File: src/rtl/audio_pkg.sv
// Shared types and widths for the PDM audio recorder: record FSM states,
// BRAM address/sample widths and the ones-count to sample conversion.
package audio_pkg;

    localparam int AUDIO_ADDR_W   = 18;
    localparam int AUDIO_SAMPLE_W = 8;
    localparam int AUDIO_CNT_W    = 7;

    typedef enum logic [1:0] {
        IDLE   = 2'd0,
        RECORD = 2'd1,
        DONE   = 2'd2
    } rec_state_e;

    // A full window of ones (125) maps to 250, so the sample spans 0..250.
    function automatic logic [AUDIO_SAMPLE_W-1:0] ones_to_sample(input logic [AUDIO_CNT_W-1:0] ones);
        return {ones, 1'b0};
    endfunction

endpackage

File: src/rtl/pdm_decimator.sv
// Microphone clock divider, mic_data synchronizer and ones-counting decimator.
// Runs continuously regardless of recorder state.
module pdm_decimator
    import audio_pkg::*;
#(
    parameter int CLK_DIV = 50,
    parameter int DECIM   = 125
) (
    input  logic                      clk,
    input  logic                      rst,
    input  logic                      mic_data,
    output logic                      mic_clk,
    output logic [AUDIO_SAMPLE_W-1:0] sample_out,
    output logic                      sample_tick
);

    localparam int DIV_W = (CLK_DIV > 1) ? $clog2(CLK_DIV) : 1;
    localparam int BIT_W = (DECIM > 1) ? $clog2(DECIM) : 1;

    logic [DIV_W-1:0]          div_cnt_r;
    logic [DIV_W-1:0]          div_next_s;
    logic                      mic_clk_r;
    logic                      sync1_r;
    logic                      sync2_r;
    logic                      sample_en_s;
    logic                      last_bit_s;
    logic [BIT_W-1:0]          bit_cnt_r;
    logic [AUDIO_CNT_W-1:0]    ones_cnt_r;
    logic [AUDIO_CNT_W-1:0]    ones_total_s;
    logic [AUDIO_SAMPLE_W-1:0] sample_out_r;
    logic                      sample_tick_r;

    // Next divider value, bit-sample strobe and running ones total.
    always_comb begin
        div_next_s   = {DIV_W{1'b0}};
        sample_en_s  = 1'b0;
        if (div_cnt_r == DIV_W'(CLK_DIV - 1)) begin
            div_next_s  = {DIV_W{1'b0}};
            sample_en_s = 1'b1;
        end else begin
            div_next_s  = div_cnt_r + DIV_W'(1);
            sample_en_s = 1'b0;
        end
        last_bit_s   = (bit_cnt_r == BIT_W'(DECIM - 1));
        ones_total_s = ones_cnt_r + {{(AUDIO_CNT_W-1){1'b0}}, sync2_r};
    end

    // Free-running divider; mic_clk decoded from the next count so it is high for counts 0..CLK_DIV/2-1.
    always_ff @(posedge clk or posedge rst) begin
        if (rst) begin
            div_cnt_r <= {DIV_W{1'b0}};
            mic_clk_r <= 1'b0;
        end else begin
            div_cnt_r <= div_next_s;
            mic_clk_r <= (div_next_s < DIV_W'(CLK_DIV / 2));
        end
    end

    // Two-flop synchronizer for the asynchronous PDM bit.
    always_ff @(posedge clk or posedge rst) begin
        if (rst) begin
            sync1_r <= 1'b0;
            sync2_r <= 1'b0;
        end else begin
            sync1_r <= mic_data;
            sync2_r <= sync1_r;
        end
    end

    // Ones counter; the final bit of a window is folded straight into the sample so no bit is lost.
    always_ff @(posedge clk or posedge rst) begin
        if (rst) begin
            bit_cnt_r     <= {BIT_W{1'b0}};
            ones_cnt_r    <= {AUDIO_CNT_W{1'b0}};
            sample_out_r  <= {AUDIO_SAMPLE_W{1'b0}};
            sample_tick_r <= 1'b0;
        end else begin
            sample_tick_r <= 1'b0;
            if (sample_en_s) begin
                if (last_bit_s) begin
                    sample_out_r  <= ones_to_sample(ones_total_s);
                    sample_tick_r <= 1'b1;
                    ones_cnt_r    <= {AUDIO_CNT_W{1'b0}};
                    bit_cnt_r     <= {BIT_W{1'b0}};
                end else begin
                    ones_cnt_r    <= ones_total_s;
                    bit_cnt_r     <= bit_cnt_r + BIT_W'(1);
                end
            end else begin
                ones_cnt_r <= ones_cnt_r;
                bit_cnt_r  <= bit_cnt_r;
            end
        end
    end

    assign mic_clk     = mic_clk_r;
    assign sample_out  = sample_out_r;
    assign sample_tick = sample_tick_r;

endmodule

File: src/rtl/pdm_audio_recorder.sv
// PDM microphone recorder: decimates to 8-bit samples and streams them into
// BRAM between rec_start and rec_stop (or until DEPTH samples are stored).
module pdm_audio_recorder
    import audio_pkg::*;
#(
    parameter int CLK_DIV = 50,
    parameter int DECIM   = 125,
    parameter int DEPTH   = 200000
) (
    input  logic                      CLK,
    input  logic                      RESET,
    input  logic                      rec_start,
    input  logic                      rec_stop,
    input  logic                      mic_data,
    output logic                      mic_clk,
    output logic [AUDIO_SAMPLE_W-1:0] sample_out,
    output logic                      sample_tick,
    output logic                      bram_we,
    output logic [AUDIO_ADDR_W-1:0]   bram_addr,
    output logic [AUDIO_SAMPLE_W-1:0] bram_data_in,
    output logic                      recording,
    output logic                      rec_done,
    output logic [AUDIO_ADDR_W-1:0]   rec_length
);

    logic [AUDIO_SAMPLE_W-1:0] sample_s;
    logic                      tick_s;

    rec_state_e                state_r;
    rec_state_e                state_s;
    logic [AUDIO_ADDR_W-1:0]   wr_cnt_r;
    logic [AUDIO_ADDR_W-1:0]   wr_cnt_s;
    logic                      bram_we_r;
    logic                      we_s;
    logic [AUDIO_ADDR_W-1:0]   bram_addr_r;
    logic [AUDIO_ADDR_W-1:0]   addr_s;
    logic [AUDIO_SAMPLE_W-1:0] bram_data_r;
    logic [AUDIO_SAMPLE_W-1:0] data_s;
    logic [AUDIO_ADDR_W-1:0]   rec_length_r;
    logic [AUDIO_ADDR_W-1:0]   len_s;
    logic                      recording_r;
    logic                      rec_done_r;
    logic                      last_write_s;

    pdm_decimator #(
        .CLK_DIV (CLK_DIV),
        .DECIM   (DECIM)
    ) u_decim (
        .clk         (CLK),
        .rst         (RESET),
        .mic_data    (mic_data),
        .mic_clk     (mic_clk),
        .sample_out  (sample_s),
        .sample_tick (tick_s)
    );

    // Record FSM next state; a stop on a tick cycle still commits that tick's sample.
    always_comb begin
        state_s      = state_r;
        wr_cnt_s     = wr_cnt_r;
        we_s         = 1'b0;
        addr_s       = bram_addr_r;
        data_s       = bram_data_r;
        len_s        = rec_length_r;
        last_write_s = tick_s && (wr_cnt_r == AUDIO_ADDR_W'(DEPTH - 1));
        case (state_r)
            IDLE, DONE: begin
                if (rec_start) begin
                    state_s  = RECORD;
                    wr_cnt_s = {AUDIO_ADDR_W{1'b0}};
                    addr_s   = {AUDIO_ADDR_W{1'b0}};
                end else begin
                    state_s  = state_r;
                end
            end
            RECORD: begin
                if (tick_s) begin
                    we_s     = 1'b1;
                    addr_s   = wr_cnt_r;
                    data_s   = sample_s;
                    wr_cnt_s = wr_cnt_r + AUDIO_ADDR_W'(1);
                end else begin
                    we_s     = 1'b0;
                end
                if (last_write_s || rec_stop) begin
                    state_s = DONE;
                    len_s   = wr_cnt_s;
                end else begin
                    state_s = RECORD;
                end
            end
            default: begin
                state_s = IDLE;
            end
        endcase
    end

    // Registered FSM state and all BRAM/status outputs.
    always_ff @(posedge CLK or posedge RESET) begin
        if (RESET) begin
            state_r      <= IDLE;
            wr_cnt_r     <= {AUDIO_ADDR_W{1'b0}};
            bram_we_r    <= 1'b0;
            bram_addr_r  <= {AUDIO_ADDR_W{1'b0}};
            bram_data_r  <= {AUDIO_SAMPLE_W{1'b0}};
            rec_length_r <= {AUDIO_ADDR_W{1'b0}};
            recording_r  <= 1'b0;
            rec_done_r   <= 1'b0;
        end else begin
            state_r      <= state_s;
            wr_cnt_r     <= wr_cnt_s;
            bram_we_r    <= we_s;
            bram_addr_r  <= addr_s;
            bram_data_r  <= data_s;
            rec_length_r <= len_s;
            recording_r  <= (state_s == RECORD);
            rec_done_r   <= (state_s == DONE);
        end
    end

    assign sample_out   = sample_s;
    assign sample_tick  = tick_s;
    assign bram_we      = bram_we_r;
    assign bram_addr    = bram_addr_r;
    assign bram_data_in = bram_data_r;
    assign recording    = recording_r;
    assign rec_done     = rec_done_r;
    assign rec_length   = rec_length_r;

endmodule

File: config.mk
export PLATFORM = ihp-sg13g2
export DESIGN_NAME = pdm_audio_recorder
export DESIGN_NICKNAME = d
export VERILOG_FILES = /design/src/rtl/audio_pkg.sv /design/src/rtl/pdm_decimator.sv /design/src/rtl/pdm_audio_recorder.sv
export SDC_FILE = /design/constraint.sdc
export NUM_CORES = 1
export LEC_CHECK = 0
export BUFFER_PORTS_ARGS = -buffer_cell sg13g2_buf_2
export CAP_MARGIN = 30
export CORE_UTILIZATION = 55
export DETAILED_ROUTE_END_ITERATION = 7
export PLACE_DENSITY_LB_ADDON = 0.05
export SLEW_MARGIN = 20
export SYNTH_ARGS = -nofsm -noshare
export SYNTH_HDL_FRONTEND = slang
export SYNTH_SLANG_ARGS = --single-unit
File: constraint.sdc
create_clock -name CLK -period 6.9 [get_ports CLK]
set_clock_uncertainty 0.15 [all_clocks]
set_input_delay 1.38 -clock CLK [delete_from_list [all_inputs] [get_ports CLK]]
set_output_delay 1.38 -clock CLK [all_outputs]
set_load 0.01 [all_outputs]
==> results of run 1 <==
## registers in the layout, summed over array words and instances (netlist names), 6 cells and up
signal              flops
u_decim.bit_cnt_r       7
u_decim.ones_cnt_r      7
u_decim.div_cnt_r       6
bram_data_in            7
rec_length             18
bram_addr              18
wr_cnt_r               18
u_decim.sample_out      7
## synthesized netlist by cell type (all sizes together) (6+ instances only)
cell type	instances	share of area, %
a21o	11	1.7
a21oi	14	1.5
and2	8	0.86
buf	48	5.3
dfrbpq	95	55
inv	37	2.4
mux2	25	5.4
nand2	34	2.9
nand2b	8	0.86
nand3	27	2.9
nand4	16	2.1
nor2	14	1.2
nor3	15	1.7
nor4	8	1.3
o21ai	64	6.9
or2	6	0.65
xnor2	19	3.3
xor2	12	2.1
## cell type report
type	count	area share, %
tie	2	0.158
clock buffer	17	4.25
inverter	37	2.19
timing repair buffer	100	9.04
multi-input combinational	293	33.8
clock inverter	1	0.0591
sequential	95	50.5
## power breakdown
group          switching (mW)  internal, mW
registers             0.00190         0.746
logic                  0.0431        0.0228
clock network           0.127         0.175
## path summary, 6_finish.rpt
| path | from | end | slack (ns) | cells after the start |
|---|---|---|---|---|
| min | u_decim.sync1_r | u_decim.sync2_r | 0.05 | 0 |
| max reg2reg | u_decim.sample_tick | rec_length[10] | 4.62 | 7 |
| min in group asynchronous | RESET | bram_addr[13] | 1.18 | 2 |
| min reg2reg | u_decim.sync1_r | u_decim.sync2_r | 0.05 | 0 |
| max in group asynchronous | RESET | bram_we | 4.41 | 7 |
| max | rec_start | bram_addr[10] | 4.37 | 9 |
## layer usage
layer	part of all wire [%]	GRT usage (%)	up-vias	wire, um
Metal4	1.3	0	0	177
Metal3	43	11.5	49	5870
Metal1	-	-	1806	-
Metal2	56	19.9	1561	7680
Metal5	0	0	-	0
## worst reg2reg max path: stages (launching register included)
cell	delay (ns)
dfrbpq_1	0.29
and4_1	0.25
and4_1	0.26
nand4_1	0.21
a21oi_1	0.31
buf_1	0.24
buf_1	0.25
mux2_1	0.21
## per-stage QoR
stage	cell area (um2)	setup WS, ns	cells	total power, mW
floorplan	8430	3.52	475	0.807
global route	9210	4.26	545	1.15
CTS	9210	4.39	545	1.12
global placement	8820	4.09	527	0.820
finish	9210	4.37	545	1.12
detailed placement	8820	4.04	527	0.821
## cells by family after synthesis
logic type	synth area share (%)
compound gates	10.2
xor+xnor	5.34
buf+inv	7.67
flops	55.3
mux	5.39
other cells	0.0862
simple gates	16.1
==> impl_metrics.toml, run 1 <==
[run_status]
status = "complete, but fails checks"
violations = "max-fanout violations"

[clock_tree]
path_clk_slew_ns = 0.04
cts_num_sinks = 95
cts_setup_buffers = 0
cts_resized = 0
clock_path_buffers = 2
numCtsBuffers = 17
hold_buffers = 0
htree_levels = 4
cts.root.buffer_cell = "buf_4"
worst_skew_pair.late_latency_ns = 0.34
cts_tree = "done"

[power]
ir_drop_mv = 2.05
power.leakage_nw = 408
powerDensity_nw_per_um2 = 121

[worst_setup_path]
crit_path_end_kind = "register"
crit_chain = "buf_2, nand2b_1, nand2_1, buf_1, buf_1, buf_1, buf_1, nand3_1, o21ai_1"
criticalPathCategory = "in -> reg"
cp.required_ns = 6.95
start_kind = "input port"
cpMostUsedCell = "buf_1"
critPathSlowestCell = "buf_1"
crit_path_max_fanout = 8
slowest_delay_ns = 0.18
cpLargestDelayFamily = "buffers and inverters"
critPathBufInv = 5
worst_ep_arrival_time_ns = 2.58

[grt]
grt_max_degree = 17
antenna_found_initial = 0
grt_overflow = 0
grt_pass1_vias = 3436
track_usage_pct = 7.60
grt_pass1_wl_um = 22500

[yosys]
avgSynthCellArea_um2 = 17.8
netlist_area_um2 = 8420
yosys_warnings = 1
synth-main-ff-cell = "dfrbpq_1"
ys_types = 29
yosysSeqAreaShare_pct = 55.3
synth_cells = 474
ys_ff_latch = 95

[detailed_routing]
first_pass_iters = 4
drtIter0Drc = 228
viasPerCell = 6.27
routed_wl_um = 13700
drc = 0
drtAntennaViolNets = 0
wire_per_inst_um = 25.2
vias = 3416

[floorplanning]
pin_count = 62
die_w_um = 159
die-area_um2 = 25200
num_tap_cells = 0
dieHeight_um = 159
core_area_um2 = 14900
start_util_pct = 56.4
fp-row-count = 32

[run]
drv_cap = 0

[final_layout]
final_cell_mix = "dfrbpq_1 (95), o21ai_1 (64), buf_2 (59)"
diodes = 0
syn2layout_area_growth_pct = 9.42
register_area_um2 = 4650
post-route-util_pct = 61.7
mostFrequentLayoutCell = "dfrbpq_1"
drive_above_1_share_pct = 14.7
fin_nets = 551
multiInputGateArea_um2 = 3110
fillCellCount = 760

[sta]
finalSetupTns_ns = 0
drv_fanout = 1
post-route-period-util_pct = 36.7
rsz0062_at_grt = "no"
period_needed_ns = 2.53
slew_violations = 0
hold_viol = 0
setup-violations-final = 0
worst_pin_slew_ns = 0.510
maxSlewHeadroom_pct = 79.7
clock.fmax_mhz = 395
hold_ws_ns = 0.0498

[worst_hold_path]
hp-class = "reg -> reg"

[place]
dpl.hpwl_um = 10600
gp_congestion = 0.498
numPortBuffers = 59
Note: power is estimated with default switching activity, not from simulation.
==> inputs of run 2 (changes only) <==
- CORE_UTILIZATION: 55 -> 52
- clock period: 6.9 -> 2.12 ns (I/O delays scaled with it)
==> run 2 against run 1 <==
The flow still finishes with violations (max-fanout violations). Worst hold slack worse by 0.0037 ns. Critical path depth down 3. Combinational power rose to 3.5 times the previous value. Design area up 1.2%. Cell count up 1.7%. Critical path type is now reg -> reg. Largest cell class unchanged. Largest power group unchanged.
==> impl_metrics.toml, run 2 (same netlist as run 1, synthesis figures left out) <==
[run_status]
status = "complete, but fails checks"
violations = "max-fanout violations"

[grt]
grt_pass1_vias = 3525
grt_overflow = 0
antenna_found_initial = 0
grt_max_degree = 17
grt_pass1_wl_um = 22100
track_usage_pct = 7.23

[final_layout]
fin_cells = 554
drive_above_1_share_pct = 15.7
syn2layout_area_growth_pct = 10.7
final_cell_area_um2 = 9320
post-route-util_pct = 59.0
diodes = 0
mostFrequentLayoutCell = "dfrbpq_1"
fin_nets = 560
final_cell_mix = "dfrbpq_1 (95), o21ai_1 (64), buf_2 (63)"

[worst_setup_path]
rr_worst_depth = 6
crit_end = "rec_length[10]"
worst_ep_arrival_time_ns = 1.88
worstSetupStartpoint = "wr_cnt_r[1]"
crit_path_end_kind = "register"
crit_path_max_fanout = 8
rrSetupSlack_ns = 0.30
cp.required_ns = 2.18
criticalPathCategory = "reg -> reg"
worstReg2RegStart = "wr_cnt_r[1]"
reg2reg_to = "rec_length[10]"
start_kind = "register"

[sta]
post-route-period-util_pct = 85.8
worst_pin_slew_ns = 0.371
maxSlewHeadroom_pct = 85.2
clock.fmax_mhz = 550
finalSetupTns_ns = 0
rsz0062_at_grt = "no"
hold_ws_ns = 0.0461
period_needed_ns = 1.82
hold_viol = 0
slew_violations = 0
setup-violations-final = 0
fin_ws_ns = 0.301
drv_fanout = 1

[clock_tree]
numCtsBuffers = 17
worst_skew_pair.late_latency_ns = 0.33
cts.root.buffer_cell = "buf_4"
cts_tree = "done"
cts_num_sinks = 95
path_clk_slew_ns = 0.04
clock_path_buffers = 2
htree_levels = 4

[power]
power.leakage_nw = 454
ir_drop_mv = 6.45
p_total_mw = 3.65
powerDensity_nw_per_um2 = 391

[floorplanning]
dieHeight_um = 162
pin_count = 62
die_w_um = 162
core_area_um2 = 15800
start_util_pct = 53.3
num_tap_cells = 0
die-area_um2 = 26300
fp-row-count = 33

[place]
numPortBuffers = 59
dpl.hpwl_um = 10400
numPlacedInstances = 535
place_area_um2 = 8910
gp_congestion = 0.467
dp_slack_ns = 0.307

[detailed_routing]
wire_per_inst_um = 24.5
drtAntennaViolNets = 0
first_pass_iters = 4
routed_wl_um = 13600
vias = 3398
drtIter0Drc = 251
drc = 0
viasPerCell = 6.13

[run]
drv_cap = 0

[worst_hold_path]
hp-class = "reg -> reg"
-- run 2: changes by cell type in the layout (fill, tap and decap cells not counted), sizes merged --
cell         previous run  this run
buf                   117       125
dlygate4sd3             0         1
-- run 2: critical path, stage by stage, from the launching register on --
cell and delay (ns):
dfrbpq_1 0.25, and4_1 0.22, and4_1 0.26, nand4_1 0.16, a21oi_1 0.26, buf_2 0.22
mux2_1 0.18
-- run 2: per-layer routing --
| metal | GRT usage, % | vias up | wire length (um) |
|---|---|---|---|
| Metal1 | - | 1830 | - |
| Metal5 | 0 | - | 0 |
| Metal2 | 19.1 | 1511 | 7760 |
| Metal3 | 10.8 | 57 | 5530 |
| Metal4 | 0 | 0 | 313 |
-- run 2: worst min-delay path by stage --
stage	start	to	slack (ns)	cells past startpoint
finish	u_decim.sync1_r	u_decim.sync2_r	0.05	0
global route	u_decim.sync1_r	u_decim.sync2_r	0.05	0
CTS	mic_data	u_decim.sync1_r	0.01	1
detailed placement	u_decim.sync1_r	u_decim.sync2_r	0.04	0
global placement	u_decim.sync1_r	u_decim.sync2_r	0.04	0
floorplan	u_decim.sync1_r	u_decim.sync2_r	0.03	0
-- run 2: power breakdown --
part           switching, mW  internal, mW
Clock                  0.415         0.570
Sequential           0.00630          2.43
Combinational          0.146        0.0814
Total                  0.567          3.08
-- run 2: final cells by class --
type / instances / area, um2
clock inverters: 1 / 5.44
flip-flops and latches: 95 / 4650
inverters: 37 / 203
repair buffers: 109 / 938
fillers: 829 / 6490
clock buffers: 17 / 392
tie cells: 2 / 14.5
multi-input cells: 293 / 3110
-- run 2: what timing repair did --
action                                  in CTS  in global routing
gates resized for setup                      0                  0
hold buffers                                 0                  1
setup buffers                                0                  0
hold endpoints to repair                     0                  1
endpoints found under the setup margin       0                  0
==> inputs of run 3 (changes only) <==
- CORE_UTILIZATION: 52 -> 30
- clock period: 2.12 -> 1.48 ns (I/O delays scaled with it)
==> run 3 against run 2 <==
The run still ends with max-fanout violations unresolved. Global-route usage shrank 1.7 points. Clock power grew to 2.6 times the previous value. Combinational power grew 82%.
==> impl_metrics.toml, run 3 (same netlist as run 1, synthesis figures left out) <==
[run_status]
status = "complete, but fails checks"
violations = "max-fanout violations"

[worst_setup_path]
worstSetupStartpoint = "wr_cnt_r[2]"
crit_chain = "and4_1, and4_1, nand4_1, a21oi_2, buf_8, buf_16, mux2_1"
worstReg2RegStart = "wr_cnt_r[2]"
reg2reg_to = "rec_length[11]"
critPathBufInv = 2
criticalPathCategory = "reg -> reg"
start_kind = "register"
crit_path_end_kind = "register"
cp.required_ns = 1.51
worst_ep_arrival_time_ns = 1.47
cp_num_cells = 7
crit_path_max_fanout = 8
critPathSlowestCell = "dfrbpq_1"
crit_end = "rec_length[11]"
rrSetupSlack_ns = 0.04
cpMostUsedCell = "and4_1"
slowest_delay_ns = 0.20
cpLargestDelayFamily = "simple AND/OR/NAND/NOR gates"
rr_worst_depth = 7

[sta]
maxSlewHeadroom_pct = 90.4
setup-violations-final = 0
drv_fanout = 1
hold_viol = 0
clock.fmax_mhz = 694
slew_violations = 0
period_needed_ns = 1.44
finalSetupTns_ns = 0
rsz0062_at_grt = "yes"
post-route-period-util_pct = 97.3
worst_pin_slew_ns = 0.240

[final_layout]
final_cell_area_um2 = 10300
mostFrequentLayoutCell = "dfrbpq_1"
fin_nets = 611
fin_cells = 619
drive_above_1_share_pct = 18.1
syn2layout_area_growth_pct = 22.4
final_cell_mix = "dfrbpq_1 (93), buf_1 (87), buf_2 (77)"
diodes = 0
fillCellCount = 1716

[power]
ir_drop_mv = 10.5
powerDensity_nw_per_um2 = 625
power.leakage_nw = 1110

[grt]
track_usage_pct = 5.48
grt_max_degree = 17
antenna_found_initial = 0
grt_pass1_wl_um = 25400
grt_pass1_vias = 3698
grt_overflow = 0

[run]
drv_cap = 0

[floorplanning]
pin_count = 62
die-area_um2 = 41000
die_w_um = 203
start_util_pct = 31.0
dieHeight_um = 203
num_tap_cells = 0
core_area_um2 = 27200
fp-row-count = 43

[place]
dpl.hpwl_um = 12700
numPortBuffers = 59
gp_congestion = 0.478
place_area_um2 = 9320
numPlacedInstances = 582

[clock_tree]
clock_path_buffers = 2
htree_levels = 4
cts_tree = "done"
path_clk_slew_ns = 0.03
worst_skew_pair.late_latency_ns = 0.30
numCtsBuffers = 17
cts_num_sinks = 95
cts.root.buffer_cell = "buf_8"

[detailed_routing]
drtIter0Drc = 160
first_pass_iters = 4
wl_metal3_um = 7210
wire_per_inst_um = 26.4
metal2_length_um = 9070
route.metal4.wl_um = 36
viasPerCell = 5.77
vias = 3573
routed_wl_um = 16300
top_layer = "Metal4"
drtAntennaViolNets = 0
drc = 0

[worst_hold_path]
min_from = "u_decim.sync1_r"
hp-class = "reg -> reg"
run 3: cell types whose count changed in the layout (fill, tap and decap cells not counted), sizes merged:
cell,change
buf,+65
run 3: power breakdown:
part | total (mW) | switching (mW) | internal [mW]
Sequential | 3.49 | 0.0100 | 3.48
Clock | 2.54 | 0.811 | 1.73
Combinational | 0.414 | 0.242 | 0.173
run 3: timing repair:
item / CTS / global route
gates resized for setup: 0 / 9
setup buffers: 0 / 4
setup endpoints to repair: 0 / 29
hold buffers: 1 / 0
hold endpoints to repair: 1 / 0
run 3: worst min-delay path by stage:
stage                           end  slack (ns)  cells past startpoint
detailed placement  u_decim.sync2_r        0.04                      0
floorplan           u_decim.sync2_r        0.03                      0
CTS                   bram_addr[14]        0.05                      2
global route               rec_done        0.05                      3
finish              u_decim.sync2_r        0.04                      0
global placement    u_decim.sync2_r        0.04                      0
run 3: final cells by class:
cell class | count | area (um2) | area share [%]
Inverter | 37 | 207 | 2.01
Tie cell | 2 | 14.5 | 0.141
Clock inverter | 1 | 5.44 | 0.0528
Clock buffer | 31 | 851 | 8.26
Timing Repair Buffer | 160 | 1450 | 14.0
Sequential cell | 95 | 4660 | 45.2
Multi-Input combinational cell | 293 | 3120 | 30.3
run 3: metrics by stage:
step                      hold slack (ns)  power (mW)  worst slack, ns  utilization [%]
after floorplan                    0.0336        3.77          -0.0299                -
after global placement             0.0367        3.91           0.0544             34.3
after detailed placement           0.0374        3.91           0.0245             34.3
after CTS                          0.0457        6.48           0.0131             37.6
after global routing               0.0507        6.65          -0.0290             38.0
final                              0.0437        6.44           0.0395             38.0
run 3: per-layer routing:
layer / vias up / GRT usage, %
Metal2: 1622 / 13.7
Metal3: 14 / 8.74
Metal5: - / 0
Metal1: 1937 / -
Metal4: 0 / 0
